**config.mk**
```make
export PLATFORM = ihp-sg13g2
export DESIGN_NAME = muldiv_unit
export DESIGN_NICKNAME = d
export VERILOG_FILES = /design/src/rtl/muldiv_unit.sv
export SDC_FILE = /design/constraint.sdc
export NUM_CORES = 1
export LEC_CHECK = 0
export BUFFER_PORTS_ARGS = -buffer_cell sg13g2_buf_4
export CAP_MARGIN = 25
export CORE_MARGIN = 20
export CORE_UTILIZATION = 48
export DETAILED_ROUTE_END_ITERATION = 12
export HOLD_SLACK_MARGIN = 0.06
export PLACE_DENSITY = 0.7
export SYNTH_ARGS = -nofsm -noshare
export SYNTH_HDL_FRONTEND = slang
export SYNTH_SLANG_ARGS = --single-unit
export TNS_END_PERCENT = 30
```
**constraint.sdc**
```tcl
create_clock -name i_clock -period 9.6 [get_ports i_clock]
set_input_delay 0 -clock i_clock [delete_from_list [all_inputs] [get_ports i_clock]]
set_output_delay 0 -clock i_clock [all_outputs]
set_load 0.02 [all_outputs]
```
**src/rtl/muldiv_unit.sv**
```systemverilog
`default_nettype none
// ============================================================================
// Module      : muldiv_unit
// Description : Iterative MIPS multiply/divide unit with private HI/LO.
//               MULT/MULTU use shift-add, DIV/DIVU use restoring division,
//               both over NB_DATA cycles. MFHI/MFLO/MTHI/MTLO are served
//               directly from HI/LO.
// Revision    : 1.0 - initial release
// ============================================================================
module muldiv_unit #(
   parameter int NB_DATA  = 32,
   parameter int NB_FUNCT = 6,
   parameter int NB_COUNT = $clog2(NB_DATA)
) (
   input  logic               i_clock,
   input  logic               i_reset,
   input  logic [NB_DATA-1:0] i_instruction,
   input  logic [NB_DATA-1:0] i_rfile_rs,
   input  logic [NB_DATA-1:0] i_rfile_rt,
   input  logic               i_valid,
   input  logic               i_flush,
   output logic [NB_DATA-1:0] o_result,
   output logic               o_result_sel,
   output logic               o_busy,
   output logic               o_stall
);

   localparam logic [1:0] c_ST_IDLE = 2'd0;
   localparam logic [1:0] c_ST_MUL  = 2'd1;
   localparam logic [1:0] c_ST_DIV  = 2'd2;

   localparam logic [NB_FUNCT-1:0] c_MFHI  = 6'b010000;
   localparam logic [NB_FUNCT-1:0] c_MTHI  = 6'b010001;
   localparam logic [NB_FUNCT-1:0] c_MFLO  = 6'b010010;
   localparam logic [NB_FUNCT-1:0] c_MTLO  = 6'b010011;
   localparam logic [NB_FUNCT-1:0] c_MULT  = 6'b011000;
   localparam logic [NB_FUNCT-1:0] c_MULTU = 6'b011001;
   localparam logic [NB_FUNCT-1:0] c_DIV   = 6'b011010;
   localparam logic [NB_FUNCT-1:0] c_DIVU  = 6'b011011;

   logic [1:0]           r_state, w_next_state;
   logic                 r_busy;
   logic [NB_COUNT-1:0]  r_count;
   logic [NB_DATA-1:0]   r_hi, r_lo;
   logic [2*NB_DATA-1:0] r_acc;      // mul: {partial, multiplier}; div: {remainder, quotient}
   logic [NB_DATA-1:0]   r_opb;      // multiplicand or divisor magnitude
   logic                 r_neg_p, r_neg_r, r_dz;

   // ---------------- decode ----------------
   logic [NB_FUNCT-1:0] w_funct;
   logic w_rtype, w_mfhi, w_mthi, w_mflo, w_mtlo, w_mult, w_multu, w_div, w_divu;
   logic w_hilo_op, w_signed, w_start_mul, w_start_div, w_last, w_unused_bits;

   assign w_funct   = i_instruction[NB_FUNCT-1:0];
   assign w_rtype   = (i_instruction[NB_DATA-1 -: NB_FUNCT] == '0);
   assign w_mfhi    = w_rtype & (w_funct == c_MFHI);
   assign w_mthi    = w_rtype & (w_funct == c_MTHI);
   assign w_mflo    = w_rtype & (w_funct == c_MFLO);
   assign w_mtlo    = w_rtype & (w_funct == c_MTLO);
   assign w_mult    = w_rtype & (w_funct == c_MULT);
   assign w_multu   = w_rtype & (w_funct == c_MULTU);
   assign w_div     = w_rtype & (w_funct == c_DIV);
   assign w_divu    = w_rtype & (w_funct == c_DIVU);
   assign w_unused_bits = ^i_instruction[NB_DATA-NB_FUNCT-1:NB_FUNCT];

   // Reset participates so every combinational output is 0 while held in reset.
   assign w_hilo_op = i_reset & i_valid & ~i_flush &
                      (w_mfhi | w_mthi | w_mflo | w_mtlo | w_mult | w_multu | w_div | w_divu);
   assign w_signed    = w_mult | w_div;
   assign w_start_mul = w_hilo_op & (w_mult | w_multu) & ~r_busy;
   assign w_start_div = w_hilo_op & (w_div | w_divu) & ~r_busy;
   assign w_last      = (r_count == '0);

   logic              w_rs_neg, w_rt_neg;
   logic [NB_DATA-1:0] w_abs_rs, w_abs_rt;
   assign w_rs_neg = w_signed & i_rfile_rs[NB_DATA-1];
   assign w_rt_neg = w_signed & i_rfile_rt[NB_DATA-1];
   assign w_abs_rs = w_rs_neg ? -i_rfile_rs : i_rfile_rs;
   assign w_abs_rt = w_rt_neg ? -i_rfile_rt : i_rfile_rt;

   // ---------------- one iteration step ----------------
   logic [NB_DATA:0]     w_mul_sum, w_div_part, w_div_trial;
   logic [2*NB_DATA-1:0] w_mul_next, w_div_next, w_prod;
   logic [NB_DATA-1:0]   w_quot, w_rem, w_div_hi, w_div_lo;

   assign w_mul_sum   = {1'b0, r_acc[2*NB_DATA-1:NB_DATA]} + {1'b0, r_opb};
   assign w_mul_next  = r_acc[0] ? {w_mul_sum, r_acc[NB_DATA-1:1]}
                                 : {1'b0, r_acc[2*NB_DATA-1:1]};
   assign w_prod      = r_neg_p ? -w_mul_next : w_mul_next;

   // Shifted remainder needs one extra bit before the trial subtraction.
   assign w_div_part  = r_acc[2*NB_DATA-1:NB_DATA-1];
   assign w_div_trial = w_div_part - {1'b0, r_opb};
   assign w_div_next  = w_div_trial[NB_DATA]
                        ? {w_div_part[NB_DATA-1:0], r_acc[NB_DATA-2:0], 1'b0}
                        : {w_div_trial[NB_DATA-1:0], r_acc[NB_DATA-2:0], 1'b1};
   assign w_quot      = w_div_next[NB_DATA-1:0];
   assign w_rem       = w_div_next[2*NB_DATA-1:NB_DATA];
   // Divide by zero naturally leaves rem = |rs|; only the quotient sign must be suppressed.
   assign w_div_lo    = r_dz ? '1 : (r_neg_p ? -w_quot : w_quot);
   assign w_div_hi    = r_neg_r ? -w_rem : w_rem;

   // State register and registered busy flag
   always_ff @(posedge i_clock or negedge i_reset) begin
      if (!i_reset) begin
         r_state <= c_ST_IDLE;
         r_busy  <= 1'b0;
      end else begin
         r_state <= w_next_state;
         r_busy  <= (w_next_state != c_ST_IDLE);
      end
   end

   // Next-state logic: start from IDLE, leave on last iteration or flush
   always_comb begin
      w_next_state = r_state;
      case (r_state)
         c_ST_IDLE: begin
            if (w_start_mul)      w_next_state = c_ST_MUL;
            else if (w_start_div) w_next_state = c_ST_DIV;
         end
         c_ST_MUL, c_ST_DIV: begin
            if (i_flush || w_last) w_next_state = c_ST_IDLE;
         end
         default: w_next_state = c_ST_IDLE;
      endcase
   end

   // Output logic
   always_comb begin
      o_busy       = r_busy;
      o_stall      = r_busy & w_hilo_op;
      o_result_sel = w_hilo_op & (w_mfhi | w_mflo) & ~r_busy;
      o_result     = '0;
      if (o_result_sel) o_result = w_mfhi ? r_hi : r_lo;
   end

   // Datapath: operand latch, iteration, HI/LO writeback and MTHI/MTLO
   always_ff @(posedge i_clock or negedge i_reset) begin
      if (!i_reset) begin
         r_count <= '0;
         r_hi    <= '0;
         r_lo    <= '0;
         r_acc   <= '0;
         r_opb   <= '0;
         r_neg_p <= 1'b0;
         r_neg_r <= 1'b0;
         r_dz    <= 1'b0;
      end else if (r_state == c_ST_IDLE) begin
         if (w_start_mul || w_start_div) begin
            r_acc   <= {{NB_DATA{1'b0}}, (w_start_mul ? w_abs_rt : w_abs_rs)};
            r_opb   <= w_start_mul ? w_abs_rs : w_abs_rt;
            r_neg_p <= w_rs_neg ^ w_rt_neg;
            r_neg_r <= w_rs_neg;
            r_dz    <= w_start_div & (i_rfile_rt == '0);
            r_count <= NB_COUNT'(NB_DATA-1);
         end else if (w_hilo_op) begin
            if (w_mthi) r_hi <= i_rfile_rs;
            if (w_mtlo) r_lo <= i_rfile_rs;
         end
      end else if (!i_flush) begin
         r_acc <= (r_state == c_ST_MUL) ? w_mul_next : w_div_next;
         if (w_last) begin
            if (r_state == c_ST_MUL) begin
               r_hi <= w_prod[2*NB_DATA-1:NB_DATA];
               r_lo <= w_prod[NB_DATA-1:0];
            end else begin
               r_hi <= w_div_hi;
               r_lo <= w_div_lo;
            end
         end else begin
            r_count <= r_count - 1'b1;
         end
      end
   end

endmodule
`default_nettype wire

```
**ihp-sg13g2_excerpts/config.mk**
```make
# Some lines of ihp-sg13g2/config.mk
# A value set with ?= is a default, which the design's own settings replace.
export DONT_USE_CELLS += \
sg13g2_lgcp_1 \
sg13g2_sighold \
sg13g2_slgcp_1 \
sg13g2_dfrbp_2
export MIN_ROUTING_LAYER    ?= Metal2
export MAX_ROUTING_LAYER    ?= Metal5
```
**ihp-sg13g2_excerpts/tech.lef**
```lef
# Some lines of ihp-sg13g2/lef/sg13g2_tech.lef
LAYER Metal1
  TYPE ROUTING ;
  DIRECTION HORIZONTAL ;
  PITCH 0.42 ;
  WIDTH 0.16 ;
END Metal1
LAYER Metal2
  TYPE ROUTING ;
  DIRECTION VERTICAL ;
  PITCH 0.48 ;
  WIDTH 0.20 ;
END Metal2
LAYER Metal3
  TYPE ROUTING ;
  DIRECTION HORIZONTAL ;
  PITCH 0.42 ;
  WIDTH 0.20 ;
END Metal3
LAYER Metal4
  TYPE ROUTING ;
  DIRECTION VERTICAL ;
  PITCH 0.48 ;
  WIDTH 0.20 ;
END Metal4
LAYER Metal5
  TYPE ROUTING ;
  DIRECTION HORIZONTAL ;
  PITCH 0.42 ;
  WIDTH 0.20 ;
END Metal5
# Some lines of ihp-sg13g2/lef/sg13g2_stdcell.lef
SITE CoreSite
  CLASS CORE ;
  SIZE 0.48 BY 3.78 ;
END CoreSite
```
**ihp-sg13g2_excerpts/setRC.tcl**
```tcl
# Some lines of ihp-sg13g2/setRC.tcl
# kohm/um and pF/um, for estimates until the routed wires are extracted.
set_layer_rc -layer Metal2 -resistance 2.53519E-03 -capacitance 1.69121E-04
set_layer_rc -layer Metal3 -resistance 1.54329E-03 -capacitance 1.82832E-04
set_layer_rc -layer Metal4 -resistance 6.31424E-04 -capacitance 1.66454E-04
set_layer_rc -layer Metal5 -resistance 6.84051E-04 -capacitance 8.57431E-05
set_wire_rc -signal -resistance 2.07259E-03 -capacitance 1.73072E-04
set_wire_rc -clock -resistance 2.48603E-03 -capacitance 1.44812E-04
```
**ihp-sg13g2_excerpts/cells.lib**
```liberty
/* An excerpt, not the whole library; the values are those that the flow read. Cells: for some kinds
   of gate, the type with the most instances after synthesis (run 1). Some cells of the worst setup
   path after layout (run 1) are included. Some of that path's arcs have their delay table, with
   only the index points near the path's slews and loads. Where several tables fit an arc's edges,
   the slowest sets its delay; tables that set no delay on this path are left out. Other cells,
   attributes and tables are omitted. */
/* ihp-sg13g2/lib/sg13g2_stdcell_typ_1p20V_25C.lib */
library (sg13g2_stdcell_typ_1p20V_25C) {
  delay_model : table_lookup;
  capacitive_load_unit (1,pf);
  leakage_power_unit : "1pW";
  time_unit : "1ns";
  voltage_unit : "1V";
  input_threshold_pct_fall : 50;
  input_threshold_pct_rise : 50;
  nom_temperature : 25;
  nom_voltage : 1.2;
  output_threshold_pct_fall : 50;
  output_threshold_pct_rise : 50;
  slew_lower_threshold_pct_fall : 20;
  slew_lower_threshold_pct_rise : 20;
  slew_upper_threshold_pct_fall : 80;
  slew_upper_threshold_pct_rise : 80;
  operating_conditions (sg13g2_stdcell_typ_1p20V_25C) {
    process : 1;
    temperature : 25;
    voltage : 1.2;
  }
  lu_table_template (TIMING_DELAY_7x7ds1) {
    variable_1 : input_net_transition;
    variable_2 : total_output_net_capacitance;
  }
  cell (sg13g2_a221oi_1) {
    area : 14.5152;
    pin (Y) {
      direction : "output";
      function : "!((A1*A2)+(B1*B2)+C1)";
      timing () {
        related_pin : "B1";
        timing_sense : negative_unate;
        timing_type : combinational;
        when : "(A1 * !A2 * B2 * !C1)";
        cell_rise (TIMING_DELAY_7x7ds1) {
          index_1 ("0.0966, 0.174");
          index_2 ("0.0234, 0.039, 0.0648, 0.108");
          values ( \
            "0.32595, 0.464102, 0.691878, 1.0722", \
            "0.351917, 0.490416, 0.718543, 1.0994" \
          );
        }
      }
    }
    pin (A1) {
      direction : "input";
      capacitance : 0.00296655;
    }
    pin (A2) {
      direction : "input";
      capacitance : 0.00300247;
    }
    pin (B1) {
      direction : "input";
      capacitance : 0.00292453;
    }
    pin (B2) {
      direction : "input";
      capacitance : 0.00302059;
    }
    pin (C1) {
      direction : "input";
      capacitance : 0.0028559;
    }
  }
  cell (sg13g2_and2_1) {
    area : 9.072;
    pin (X) {
      direction : "output";
      function : "(A*B)";
      timing () {
        related_pin : "A";
        timing_sense : positive_unate;
        timing_type : combinational;
        cell_rise (TIMING_DELAY_7x7ds1) {
          index_1 ("0.0186, 0.0966, 0.174");
          index_2 ("0.001, 0.0234, 0.039");
          values ( \
            "0.0662975, 0.135082, 0.178785", \
            "0.0984872, 0.168245, 0.211872", \
            "0.119611, 0.190195, 0.234048" \
          );
        }
      }
    }
    pin (A) {
      direction : "input";
      capacitance : 0.00254256;
    }
    pin (B) {
      direction : "input";
      capacitance : 0.00253612;
    }
  }
  cell (sg13g2_buf_1) {
    area : 7.2576;
    cell_leakage_power : 110.317;
    pin (X) {
      direction : "output";
      function : "A";
      timing () {
        related_pin : "A";
        timing_sense : positive_unate;
        timing_type : combinational;
        cell_rise (TIMING_DELAY_7x7ds1) {
          index_1 ("0.0186, 0.0966, 0.174, 0.3294");
          index_2 ("0.001, 0.0234, 0.039");
          values ( \
            "0.0497009, 0.115315, 0.158891", \
            "0.0829743, 0.149228, 0.192875", \
            "0.103788, 0.170779, 0.214343", \
            "0.132908, 0.202704, 0.246186" \
          );
        }
      }
    }
    pin (A) {
      direction : "input";
      capacitance : 0.00226339;
    }
  }
  cell (sg13g2_nand2_1) {
    area : 7.2576;
    cell_leakage_power : 81.2456;
    pin (Y) {
      direction : "output";
      function : "!(A*B)";
    }
    pin (A) {
      direction : "input";
      capacitance : 0.00288593;
    }
    pin (B) {
      direction : "input";
      capacitance : 0.00297812;
    }
  }
  cell (sg13g2_nand4_1) {
    area : 10.8864;
    pin (Y) {
      direction : "output";
      function : "!(A*B*C*D)";
      timing () {
        related_pin : "C";
        timing_sense : negative_unate;
        timing_type : combinational;
        cell_fall (TIMING_DELAY_7x7ds1) {
          index_1 ("0.3294, 0.6408");
          index_2 ("0.0234, 0.039");
          values ( \
            "0.359991, 0.487556", \
            "0.43981, 0.57861" \
          );
        }
      }
    }
    pin (A) {
      direction : "input";
      capacitance : 0.00287103;
    }
    pin (B) {
      direction : "input";
      capacitance : 0.00301034;
    }
    pin (C) {
      direction : "input";
      capacitance : 0.00302907;
    }
    pin (D) {
      direction : "input";
      capacitance : 0.00299934;
    }
  }
  cell (sg13g2_nor2_1) {
    area : 7.2576;
    cell_leakage_power : 82.9235;
    pin (Y) {
      direction : "output";
      function : "!(A+B)";
    }
    pin (A) {
      direction : "input";
      capacitance : 0.00304068;
    }
    pin (B) {
      direction : "input";
      capacitance : 0.00291906;
    }
  }
  cell (sg13g2_nor4_2) {
    area : 21.7728;
    pin (Y) {
      direction : "output";
      function : "!(A+B+C+D)";
      timing () {
        related_pin : "A";
        timing_sense : negative_unate;
        timing_type : combinational;
        cell_rise (TIMING_DELAY_7x7ds1) {
          index_1 ("0.3294, 0.6408, 1.263");
          index_2 ("0.001, 0.0468");
          values ( \
            "0.175937, 0.465974", \
            "0.202236, 0.523651", \
            "0.226634, 0.61119" \
          );
        }
      }
    }
    pin (A) {
      direction : "input";
      capacitance : 0.00575888;
    }
    pin (B) {
      direction : "input";
      capacitance : 0.00571716;
    }
    pin (C) {
      direction : "input";
      capacitance : 0.00567206;
    }
    pin (D) {
      direction : "input";
      capacitance : 0.00553397;
    }
  }
  cell (sg13g2_o21ai_1) {
    area : 9.072;
    cell_leakage_power : 126.64;
    pin (Y) {
      direction : "output";
      function : "!((A1+A2)*B1)";
    }
    pin (A1) {
      direction : "input";
      capacitance : 0.00337155;
    }
    pin (A2) {
      direction : "input";
      capacitance : 0.0033406;
    }
    pin (B1) {
      direction : "input";
      capacitance : 0.00320963;
    }
  }
  cell (sg13g2_or3_1) {
    area : 12.7008;
    pin (X) {
      direction : "output";
      function : "(A+B+C)";
      timing () {
        related_pin : "A";
        timing_sense : positive_unate;
        timing_type : combinational;
        cell_rise (TIMING_DELAY_7x7ds1) {
          index_1 ("0.3294, 0.6408");
          index_2 ("0.001, 0.0234");
          values ( \
            "0.174046, 0.245745", \
            "0.231771, 0.310101" \
          );
        }
      }
    }
    pin (A) {
      direction : "input";
      capacitance : 0.00259423;
    }
    pin (B) {
      direction : "input";
      capacitance : 0.00252763;
    }
    pin (C) {
      direction : "input";
      capacitance : 0.00240308;
    }
  }
}
```
Cells and area after synthesis (run 1), for the excerpt's cell types

Instances and area:

| library cell                  | number | area (sq um) |
|---|---|---|
| nand2_1                       | 329    | 2387.8 |
| o21ai_1                       | 271    | 2458.5 |
| buf_1                         | 269    | 1952.3 |
| nor2_1                        | 242    | 1756.3 |
| a221oi_1                      | 134    | 1945.0 |
| nand4_1                       | 52     | 566.1 |
| and2_1                        | 34     | 308.4 |
| or3_1                         | 29     | 368.3 |
| nor4_2                        | 12     | 261.3 |
| types not in the excerpt (29) | 1538   | 23502.8 |
| total                         | 2910   | 35506.9 |

Worst setup path after layout (run 1), arc by arc

Extracted parasitics: loads include the wires, and delays are computed at the effective capacitance, not at the whole load.

Path kind: register to register
Launch clock arrival: 0.3792 ns

Arcs:

| library cell | timing arc | edges      | wire delay to the input (ns) | input slew (ns) | load capacitance (pF) | cell delay (ns) | output arrival (ns) |
|---|---|---|---|---|---|---|---|
| dfrbpq_1     | CLK->Q     | rise->rise | 0.0000                       | 0.0317          | 0.0226                | 0.2256          | 0.6047 |
| buf_1        | A->X       | rise->rise | 0.0002                       | 0.0985          | 0.0340                | 0.1790          | 0.7839 |
| nand2b_1     | A_N->Y     | rise->rise | 0.0004                       | 0.1440          | 0.0166                | 0.1444          | 0.9288 |
| o21ai_1      | A2->Y      | rise->fall | 0.0002                       | 0.0938          | 0.0030                | 0.0713          | 1.0003 |
| a21oi_1      | B1->Y      | fall->rise | 0.0000                       | 0.0471          | 0.0224                | 0.1843          | 1.1846 |
| o21ai_1      | A1->Y      | rise->fall | 0.0005                       | 0.2067          | 0.0232                | 0.2149          | 1.4000 |
| a221oi_1     | B1->Y      | fall->rise | 0.0006                       | 0.1655          | 0.0429                | 0.5218          | 1.9223 |
| or3_1        | A->X       | rise->rise | 0.0011                       | 0.5824          | 0.0075                | 0.2434          | 2.1668 |
| and3_2       | A->X       | rise->rise | 0.0001                       | 0.0547          | 0.0398                | 0.2028          | 2.3698 |
| buf_1        | A->X       | rise->rise | 0.0007                       | 0.1057          | 0.0232                | 0.1510          | 2.5215 |
| buf_1        | A->X       | rise->rise | 0.0003                       | 0.1013          | 0.0370                | 0.1881          | 2.7098 |
| nand3_1      | B->Y       | rise->fall | 0.0010                       | 0.1563          | 0.0088                | 0.1460          | 2.8568 |
| xnor2_1      | B->Y       | fall->rise | 0.0001                       | 0.1211          | 0.0166                | 0.1830          | 3.0399 |
| and2_1       | A->X       | rise->rise | 0.0001                       | 0.1701          | 0.0184                | 0.1732          | 3.2132 |
| nand4_1      | B->Y       | rise->fall | 0.0003                       | 0.0871          | 0.0487                | 0.4755          | 3.6890 |
| nor4_2       | A->Y       | fall->rise | 0.0022                       | 0.5460          | 0.0385                | 0.4485          | 4.1397 |
| nand4_1      | C->Y       | rise->fall | 0.0018                       | 0.3957          | 0.0254                | 0.3935          | 4.5350 |
| mux2_1       | S->X       | fall->fall | 0.0004                       | 0.4212          | 0.0065                | 0.2263          | 4.7616 |
| o21ai_1      | A1->Y      | fall->rise | 0.0000                       | 0.0451          | 0.0052                | 0.1059          | 4.8676 |
| nand3_1      | B->Y       | rise->fall | 0.0000                       | 0.0889          | 0.0020                | 0.0833          | 4.9509 |

Arrival time: 4.9510 ns
Required time: 9.8506 ns
Path slack: 4.8996 ns

==> results.toml, run 1 <==
[finish]
antenna_cells = 0
stdcell_count = 3067
fill_cells = 4204
final_util_pct = 53.08
drive_gt1_share_pct = 6.391
num-nets-final = 3158
area_growth_pct = 8.998

[yosys]
ys_top_cells_by_count = "nand2_1 (329), o21ai_1 (271), buf_1 (269)"
synth_mux_area_share_pct = 3.270
synth_area_leader_cell = "dfrbpq_1"
synth_cell_types = 38
synth.most_common_cell = "nand2_1"
synth.ff_latch_count = 171
synthSimpleGateAreaFrac_pct = 27.25
synth.top_cell.area_share_pct = 23.59
synth-compound-area-share_pct = 22.60
syn_nets = 3010
synth_comb_area_leader = "simple AND/OR/NAND/NOR gates"
synthTopCellsByArea = "dfrbpq_1 (24%), xnor2_1 (8.4%), o21ai_1 (6.9%)"
seq_area_frac_synth_pct = 23.59
synth_area_um2 = 35510
yosys_warnings = 1
synth_xor_area_share_pct = 11.41
post_synth.cell_area_avg_um2 = 12.20
synth_flop_cell = "dfrbpq_1"
synthCells = 2910

[route]
dr_total_vias = 22030
metal2Wirelength_um = 47710
ant_nets = 0
wl_um = 95230
firstDrtPassIters = 5
top_layer = "Metal5"
viasPerCell = 7.181
wl_metal3_um = 39290
drc = 0
drt_iter0_drc = 1916
routedWlPerCell_um = 31.05
wl_metal4_um = 7851

[setup_path]
crit_required_ns = 9.85
worstPathArrival_ns = 4.95
cp_max_fo = 7
crit_path_max_incr_delay_ns = 0.52
worst-setup-path-type = "reg2reg"
cp-start-kind = "flip-flop"
cp_cell_sequence = "buf_1 -> nand2b_1 -> o21ai_1 -> a21oi_1 -> o21ai_1 -> a221oi_1 -> or3_1 -> and3_2 -> buf_1 -> buf_1 -> nand3_1 -> xnor2_1 -> and2_1 -> nand4_1 -> nor4_2 -> nand4_1 -> mux2_1 -> o21ai_1 -> nand3_1"
end_kind = "flip-flop"
r2r_cells = 19
slowest_stage = "a221oi_1"

[timing]
drv_fanout = 1
hold_viol = 0
slew_violations = 0
tns_ns = 0
relSlewSlack_pct = 67.82
setup_viol = 0
rsz0062_at_grt = "false"
fmax_ghz = 0.2128
tightest_slew_ns = 0.8068
finClkSkew_ns = 0.007052
period_share_pct = 48.96
fin_crit_ns = 4.700

[place]
dp_cells = 2928
io_buffers = 114
gp_congestion = 0.5388
dp_hpwl_um = 77140

[floorplanning]
fp.dieH_um = 312.0
start_util_pct = 48.70
coreArea_um2 = 72910
row_count = 71
dieArea_um2 = 97340
ios = 135
die_w_um = 312.0
taps = 0

[clock_network]
clock_latency_ns = 0.38
cts_tree = "built"
cts_max_path_buffers = 3
cts-buffers-inserted = 49
cts_num_sinks = 171
clk_pin_slew_worst_paths_ns = 0.03
clockRootBuffer = "buf_8"
htreeDepth = 5

[hold_path]
min_path_type = "in2reg"
whs_path_depth = 6

[run_status]
violations = "fanout limit"
outcome = "complete, but fails checks"

[global_routing]
antenna_found_initial = 0
grt.overflow.total = 0
grt_pass1_wl_um = 144200
grt_usage_pct = 12.44
grt_max_degree = 17
grt_pass1_vias = 20440

[pwr]
power_density_nw_per_um2 = 56.03
leakage_nw = 2355
ir_drop_mv = 2.021

[flow_run]
max_cap_viol_count = 0
-- placed cells by master (no fill, tap or decap) --
master / Yosys / layout
nor4_1: 37 / 37
and2_1: 34 / 34
xnor2_1: 206 / 206
xor2_1: 73 / 73
nand4_1: 52 / 52
buf_1: 269 / 278
or3_1: 29 / 29
nor2_1: 242 / 242
nor4_2: 12 / 12
a22oi_1: 73 / 73
a21o_1: 59 / 59
nor3_1: 66 / 66
buf_8: 12 / 33
and4_1: 15 / 15
a21oi_1: 223 / 223
dfrbpq_1: 171 / 171
nor2_2: 3 / 3
o21ai_1: 271 / 271
nor2b_1: 42 / 42
or2_1: 27 / 27
nand3b_1: 16 / 16
and3_2: 2 / 2
nand2_1: 329 / 329
buf_4: 33 / 114
a21oi_2: 4 / 4
buf_16: 2 / 16
nand3_1: 92 / 92
inv_2: 5 / 5
nor3_2: 5 / 5
nand2b_1: 61 / 61
inv_1: 154 / 165
and3_1: 22 / 22
nor2b_2: 1 / 1
dlygate4sd3_1: 0 / 79
inv_4: 1 / 1
mux2_1: 64 / 64
or4_1: 11 / 11
a221oi_1: 134 / 134
-- area by class of cell --
| class | instances | area (um^2) | share of cell area (%) |
|---|---|---|---|
| Inverter | 160 | 885.4 | 2.288 |
| Timing Repair Buffer | 471 | 4962 | 12.82 |
| Clock buffer | 49 | 1504 | 3.886 |
| Sequential cell | 171 | 8377 | 21.64 |
| Multi-Input combinational cell | 2205 | 22920 | 59.21 |
| Clock inverter | 11 | 59.88 | 0.1547 |
-- critical path, delay by kind of cell (launching register included) --
| family | cells | cell delay [ns] |
|---|---|---|
| AOI/OAI and AO/OA | 5 | 1.09 |
| xor gates and xnor gates | 1 | 0.18 |
| buffers and inverters | 3 | 0.52 |
| DFF | 1 | 0.23 |
| muxes | 1 | 0.23 |
| and+or+nand+nor | 9 | 2.30 |
-- flip-flops by register name, summed over array words and instances (netlist names) --
name,flops
r_neg_p,1
r_lo,32
r_neg_r,1
r_count,5
r_hi,32
r_state,2
o_busy,1
r_acc,64
r_dz,1
r_opb,32
-- metrics by stage --
step                      total power [mW]  hold WS, ns  area, um^2  worst slack [ns]
after CTS                            2.155      0.06809       38700             4.984
after floorplan                      1.298      0.09701       35510             6.481
final                                2.169      0.08288       38700             4.900
after detailed placement             1.394       0.2031       35850             4.994
after global placement               1.386       0.2069       35850             5.141
after global routing                 2.234      0.06694       38700             4.486
-- power breakdown --
| part | internal [mW] | total (mW) | switching (mW) |
|---|---|---|---|
| clock network | 0.498 | 0.752 | 0.252 |
| logic | 0.150 | 0.374 | 0.224 |
| registers | 0.999 | 1.04 | 0.0434 |
| total | 1.65 | 2.17 | 0.520 |
-- metal layers --
| metal | up-vias | global-route usage (%) |
|---|---|---|
| Metal1 | 10420 | - |
| Metal5 | - | 0.09794 |
| Metal4 | 27 | 0.5407 |
| Metal2 | 10370 | 32.44 |
| Metal3 | 1211 | 18.21 |
-- path summary, 6_finish.rpt --
kind | startpoint | endpoint | slack [ns]
max | r_opb[2] | r_hi[31] | 4.90
min | i_rfile_rs[13] | r_hi[13] | 0.08
max reg2reg | r_opb[2] | r_hi[31] | 4.90
min reg2reg | r_count[1] | r_count[1] | 0.28
max in group asynchronous | i_reset | r_acc[29] | 7.57
min in group asynchronous | i_reset | r_count[1] | 0.19
-- cell families (layout without fill, tap and decap cells) --
group | Yosys count | count (layout)
XOR/XNOR | 279 | 279
flip-flops | 171 | 171
buffers and inverters | 534 | 691
multiplexers | 64 | 64
AND/OR/NAND/NOR | 1098 | 1098
AO/OA/AOI/OAI | 764 | 764
-- what timing repair did --
action	4_1_cts	5_1_grt
endpoints found under the hold margin	122	0
setup buffers	0	0
hold buffers	79	0
gates resized for setup	0	0
Power figures use the tool's default switching activity.
==> run 2: changes to the inputs <==
--- a/config.mk
+++ b/config.mk
@@ -11,7 +11,7 @@
 export CORE_UTILIZATION = 48
 export DETAILED_ROUTE_END_ITERATION = 12
 export HOLD_SLACK_MARGIN = 0.06
-export PLACE_DENSITY = 0.7
+export PLACE_DENSITY = 0.73
 export SYNTH_ARGS = -nofsm -noshare
 export SYNTH_HDL_FRONTEND = slang
 export SYNTH_SLANG_ARGS = --single-unit
==> constraint.sdc (replaced) <==
create_clock -name i_clock -period 4.3 [get_ports i_clock]
set_input_delay 0 -clock i_clock [delete_from_list [all_inputs] [get_ports i_clock]]
set_output_delay 0 -clock i_clock [all_outputs]
set_load 0.02 [all_outputs]
==> run 2 against run 1 <==
Effect of this change: the run still ends with fanout limit unresolved; largest power group unchanged; via count increased by 1.2%; final area is 0.21% lower; critical path depth decreased by 2; utilization is 0.11 points lower; count of clock-buffer cells in the layout unchanged; highest routed layer unchanged; clock power up 120%; clock skew is 0.00096 ns higher; die area unchanged; sequential share of layout area about the same; global-route usage up 0.12 points; hold slack got worse by 0.010 ns; maximum frequency up 19%.
==> results.toml, run 2 (synthesized netlist as in run 1, its figures left out) <==
[timing]
tns_ns = 0
rsz0062_at_grt = "false"
fin_crit_ns = 3.961
setup_viol = 0
finClkSkew_ns = 0.008010
relSlewSlack_pct = 75.91
hold_viol = 0
fmax_ghz = 0.2525
drv_fanout = 1
tightest_slew_ns = 0.6041
period_share_pct = 92.11
slew_violations = 0
setup_ws_ns = 0.3394

[clock_network]
cts_tree = "built"
cts_resized = 0
cts_num_sinks = 171
cts-buffers-inserted = 49
clockRootBuffer = "buf_8"
clock_latency_ns = 0.38
clk_pin_slew_worst_paths_ns = 0.03
htreeDepth = 5
cts_max_path_buffers = 3

[finish]
area_growth_pct = 8.773
largest_register_ff_count = 64
final_common_cell = "nand2_1"
multi_input_area_um2 = 22920
fill_cells = 4294
regMostFlops = "r_acc"
num-nets-final = 3159
drive_gt1_share_pct = 6.519
final_cell_mix = "nand2_1 (329), buf_1 (286), o21ai_1 (271)"
stdcell_count = 3068
area.sequential_um2 = 8377
antenna_cells = 0

[setup_path]
r2r-start = "r_opb[6]"
cp_max_fo = 8
worst-setup-path-type = "reg2reg"
r2r_cells = 17
crit_required_ns = 4.55
worstPathArrival_ns = 4.21
cp-start-kind = "flip-flop"
end_kind = "flip-flop"
reg2reg_to = "r_hi[29]"
r2r_setup_slack_ns = 0.34

[route]
routedWlPerCell_um = 31.51
firstDrtPassIters = 5
viasPerCell = 7.267
wl_um = 96660
dr_total_vias = 22300
ant_nets = 0
drc = 0
drt_iter0_drc = 1976

[place]
dp_cells = 2939
dp_slack_ns = 0.3780
dp_hpwl_um = 78460
io_buffers = 114
gp_congestion = 0.5221

[floorplanning]
ios = 135
fp.dieH_um = 312.0
start_util_pct = 48.70
die_w_um = 312.0
row_count = 71
dieArea_um2 = 97340
coreArea_um2 = 72910
taps = 0

[run_status]
violations = "fanout limit"
outcome = "complete, but fails checks"

[hold_path]
hold_start = "i_rfile_rt[8]"
whs_path_depth = 5
min_path_type = "in2reg"
hold_path_end = "r_acc[8]"

[pwr]
leakage_nw = 2335
p_total_mw = 4.849
power_density_nw_per_um2 = 125.5
ir_drop_mv = 14.21

[global_routing]
grt_pass1_vias = 20600
grt_max_degree = 17
antenna_found_initial = 0
grt.overflow.total = 0
grt_pass1_wl_um = 145500
grt_usage_pct = 12.56

[flow_run]
max_cap_viol_count = 0
[run 2: cell types whose count changed in the layout (fill, tap and decap cells not counted), sizes merged]
cell,delta
buf,+12
dlygate4sd3,-11
[run 2: repair_timing]
action                                  4_1_cts  5_1_grt
setup buffers                                 0        1
hold endpoints to repair                    115        0
endpoints found under the setup margin        0        2
hold buffers                                 68        0
[run 2: worst max-delay path by stage]
| stage | start | end | slack (ns) |
|---|---|---|---|
| final | r_opb[6] | r_hi[29] | 0.34 |
| after global routing | r_opb[6] | r_hi[28] | 0.06 |
| after CTS | r_opb[8] | r_hi[31] | 0.39 |
| after detailed placement | r_opb[8] | r_hi[31] | 0.38 |
| after global placement | r_opb[8] | r_hi[31] | 0.56 |
| after floorplan | r_acc[4] | r_hi[29] | 1.18 |
[run 2: through the flow]
step                      hold slack [ns]  area, um^2  utilization (%)
after global routing              0.06829       38620            52.97
final                             0.07264       38620            52.97
after detailed placement           0.2067       35940            49.29
after floorplan                   0.09701       35510                -
after CTS                         0.06033       38610            52.95
after global placement             0.2065       35940            49.29
[run 2: worst max-delay path, cell delays in order, from the launching register on]
cell and delay (ns):
dfrbpq_1 0.21, buf_1 0.14, nand2_1 0.16, a22oi_1 0.30, a221oi_1 0.19, nor3_1 0.52
o21ai_1 0.31, and2_1 0.16, nor3_1 0.29, or2_1 0.18, a21oi_1 0.04, nor4_1 0.33
xnor2_1 0.23, o21ai_1 0.21, nor3_1 0.14, mux2_1 0.19, a221oi_1 0.12, a22oi_1 0.10
[run 2: cell type report]
class / count / area share, %
Clock buffer: 49 / 3.894
Clock inverter: 11 / 0.1550
Inverter: 160 / 2.292
Multi-Input combinational cell: 2205 / 59.33
Sequential cell: 171 / 21.69
Timing Repair Buffer: 472 / 12.64
[run 2: power breakdown]
| group | switching [mW] | total, mW | internal [mW] |
|---|---|---|---|
| Sequential | 0.103 | 2.33 | 2.23 |
| Combinational | 0.499 | 0.831 | 0.332 |
| Clock | 0.571 | 1.69 | 1.11 |
| Total | 1.17 | 4.85 | 3.67 |
[run 2: routing by layer]
layer	wire length [um]	global-route usage [%]	vias up
Metal1	-	-	10410
Metal2	46400	32.14	10410
Metal3	39080	18.03	1435
Metal4	10790	1.696	44
Metal5	396	0.03498	-
==> run 3: changes to the inputs <==
--- a/config.mk
+++ b/config.mk
@@ -7,11 +7,12 @@
 export LEC_CHECK = 0
 export BUFFER_PORTS_ARGS = -buffer_cell sg13g2_buf_4
 export CAP_MARGIN = 25
-export CORE_MARGIN = 20
-export CORE_UTILIZATION = 48
+export CORE_MARGIN = 30
+export CORE_UTILIZATION = 25
+export CTS_BUF_LIST = sg13g2_buf_4 sg13g2_buf_8
 export DETAILED_ROUTE_END_ITERATION = 12
 export HOLD_SLACK_MARGIN = 0.06
-export PLACE_DENSITY = 0.73
+export PLACE_DENSITY = 0.45
 export SYNTH_ARGS = -nofsm -noshare
 export SYNTH_HDL_FRONTEND = slang
 export SYNTH_SLANG_ARGS = --single-unit
==> run 3 against run 2 <==
Effect of this change: the run still ends with fanout limit unresolved; first-iteration DRC count shrank 46%; final area shrank 1.5%; maximum frequency shrank 0.42%; clock power shrank 18%; critical path depth grew 2; power shrank 5.9%; highest routed layer unchanged; flip-flop and latch count is the same; critical endpoint is now r_opb[31].
==> results.toml, run 3 (synthesized netlist as in run 1, its figures left out) <==
[floorplanning]
taps = 0
fp.dieH_um = 436.9
coreArea_um2 = 140800
dieArea_um2 = 190900
die_w_um = 436.9
start_util_pct = 25.22
row_count = 99
ios = 135

[timing]
relSlewSlack_pct = 60.66
fmax_ghz = 0.2514
period_share_pct = 92.49
tightest_slew_ns = 0.9865
tns_ns = 0
setup_viol = 0
hold_viol = 0
finClkSkew_ns = 0.01082
hold_slack_ns = 0.09716
slew_violations = 0
drv_fanout = 1
rsz0062_at_grt = "false"
fin_crit_ns = 3.977

[hold_path]
hold_path_end = "r_acc[10]"
min_path_type = "in2reg"
whs_path_depth = 5
hold_start = "i_rfile_rt[10]"

[global_routing]
grt_pass1_vias = 21140
grt_usage_pct = 7.304
grt_pass1_wl_um = 159700
grt.overflow.total = 0
grt_max_degree = 17
antenna_found_initial = 0

[setup_path]
slowest_stage = "nor3_1"
worstPathArrival_ns = 4.18
r2r-start = "r_opb[5]"
end_kind = "flip-flop"
crit_path_max_incr_delay_ns = 0.56
crit_required_ns = 4.50
critPathBufInv = 4
reg2reg_to = "r_hi[31]"
worst-setup-path-type = "in2reg"
path_delay_family = "simple AND/OR/NAND/NOR gates"
cp-start-kind = "input port"
cp_cell_sequence = "dlygate4sd3_1 -> buf_4 -> nor4_2 -> and4_1 -> nand4_1 -> nor3_1 -> nand3b_1 -> nor4_1 -> nand2b_1 -> nor3_2 -> nand2_1 -> or2_1 -> nor3_1 -> nand2b_1 -> a21oi_1 -> nand2_1 -> dlygate4sd3_1 -> a22oi_1 -> dlygate4sd3_1"
r2r_setup_slack_ns = 0.43
r2r_cells = 18
cp-startpoint = "i_rfile_rt[0]"
cp_max_fo = 6
cpMostUsedCell = "dlygate4sd3_1"

[finish]
largest_register_ff_count = 64
final_cell_mix = "nand2_1 (329), buf_1 (304), o21ai_1 (271)"
final_common_cell = "nand2_1"
drive_gt1_share_pct = 6.593
antenna_cells = 0
stdcell_count = 3064
final_area_um2 = 38030
regMostFlops = "r_acc"
num-nets-final = 3155
area_growth_pct = 7.108

[route]
drt_iter0_drc = 1070
wl_um = 109200
viasPerCell = 6.671
firstDrtPassIters = 4
ant_nets = 0
routedWlPerCell_um = 35.65
dr_total_vias = 20440
drc = 0

[pwr]
p_sw_mw = 1.160
internal-power_mw = 3.394
ir_drop_mv = 3.303
p_total_mw = 4.561
clkPwrFrac_pct = 30.5
seqPwrFrac_pct = 51.2
leakage_nw = 6539
combPwrFrac_pct = 18.3
power_density_nw_per_um2 = 119.9
swShare_pct = 25.44

[clock_network]
cts_num_sinks = 171
clockRootBuffer = "buf_8"
cts_tree = "built"
clk_pin_slew_worst_paths_ns = 0.03
clock_latency_ns = 0.32
cts-buffers-inserted = 49
cts_max_path_buffers = 3
htreeDepth = 5

[run_status]
violations = "fanout limit"
outcome = "complete, but fails checks"

[place]
dp_hpwl_um = 91500
dpl_cell_area_um2 = 36100
dp_cells = 2960
io_buffers = 114
gp_congestion = 0.5038

[flow_run]
max_cap_viol_count = 0
run 3: power groups by stage:
stage / sequential [mW] / clock, mW / combinational (mW)
after floorplan: 2.26 / 0 / 0.637
after global placement: 2.35 / 0 / 0.807
after detailed placement: 2.35 / 0 / 0.804
after CTS: 2.34 / 1.40 / 0.832
after global routing: 2.35 / 1.47 / 0.920
final: 2.34 / 1.39 / 0.834
run 3: area by class of cell:
cell class / instances / area [um^2]
fill: 9926 / 102800
multi-input combinational: 2205 / 22920
sequential: 171 / 8377
timing repair buffer: 468 / 4639
clock buffer: 49 / 1156
inverter: 160 / 885.4
clock inverter: 11 / 59.88
run 3: worst max path at each step:
stage                           end  depth (start not counted)  slack, ns
after floorplan            r_hi[29]                         24       1.18
after CTS                  r_hi[31]                         18       0.38
after global placement     r_hi[29]                         17       0.48
final                     r_opb[31]                         19       0.32
after global routing       r_hi[31]                         18       0.01
after detailed placement   r_hi[31]                         18       0.41
run 3: repair_timing:
action | in CTS | in global routing
resized for setup | 0 | 0
hold endpoints to repair | 57 | 0
setup buffers | 0 | 0
hold buffers | 44 | 0
run 3: per-stage QoR:
step	util, %	worst slack, ns
2_1_floorplan	-	1.181
3_3_place_gp	25.63	0.4843
3_5_place_dp	25.63	0.4057
4_1_cts	27.01	0.3813
5_1_grt	27.01	0.01201
6_report	27.01	0.3228
run 3: tightest hold or removal path: stages:
cell and delay, ns:
buf_4 0.08, xor2_1 0.09, o21ai_1 0.08, a21oi_1 0.04
a21oi_1 0.06
run 3: per-layer routing:
metal / global-route usage (%) / vias up / routed length [um]
Metal3: 12.87 / 386 / 52400
Metal2: 16.64 / 9647 / 54440
Metal1: - / 10400 / -
Metal5: 0 / - / 11
Metal4: 0.008737 / 4 / 2398
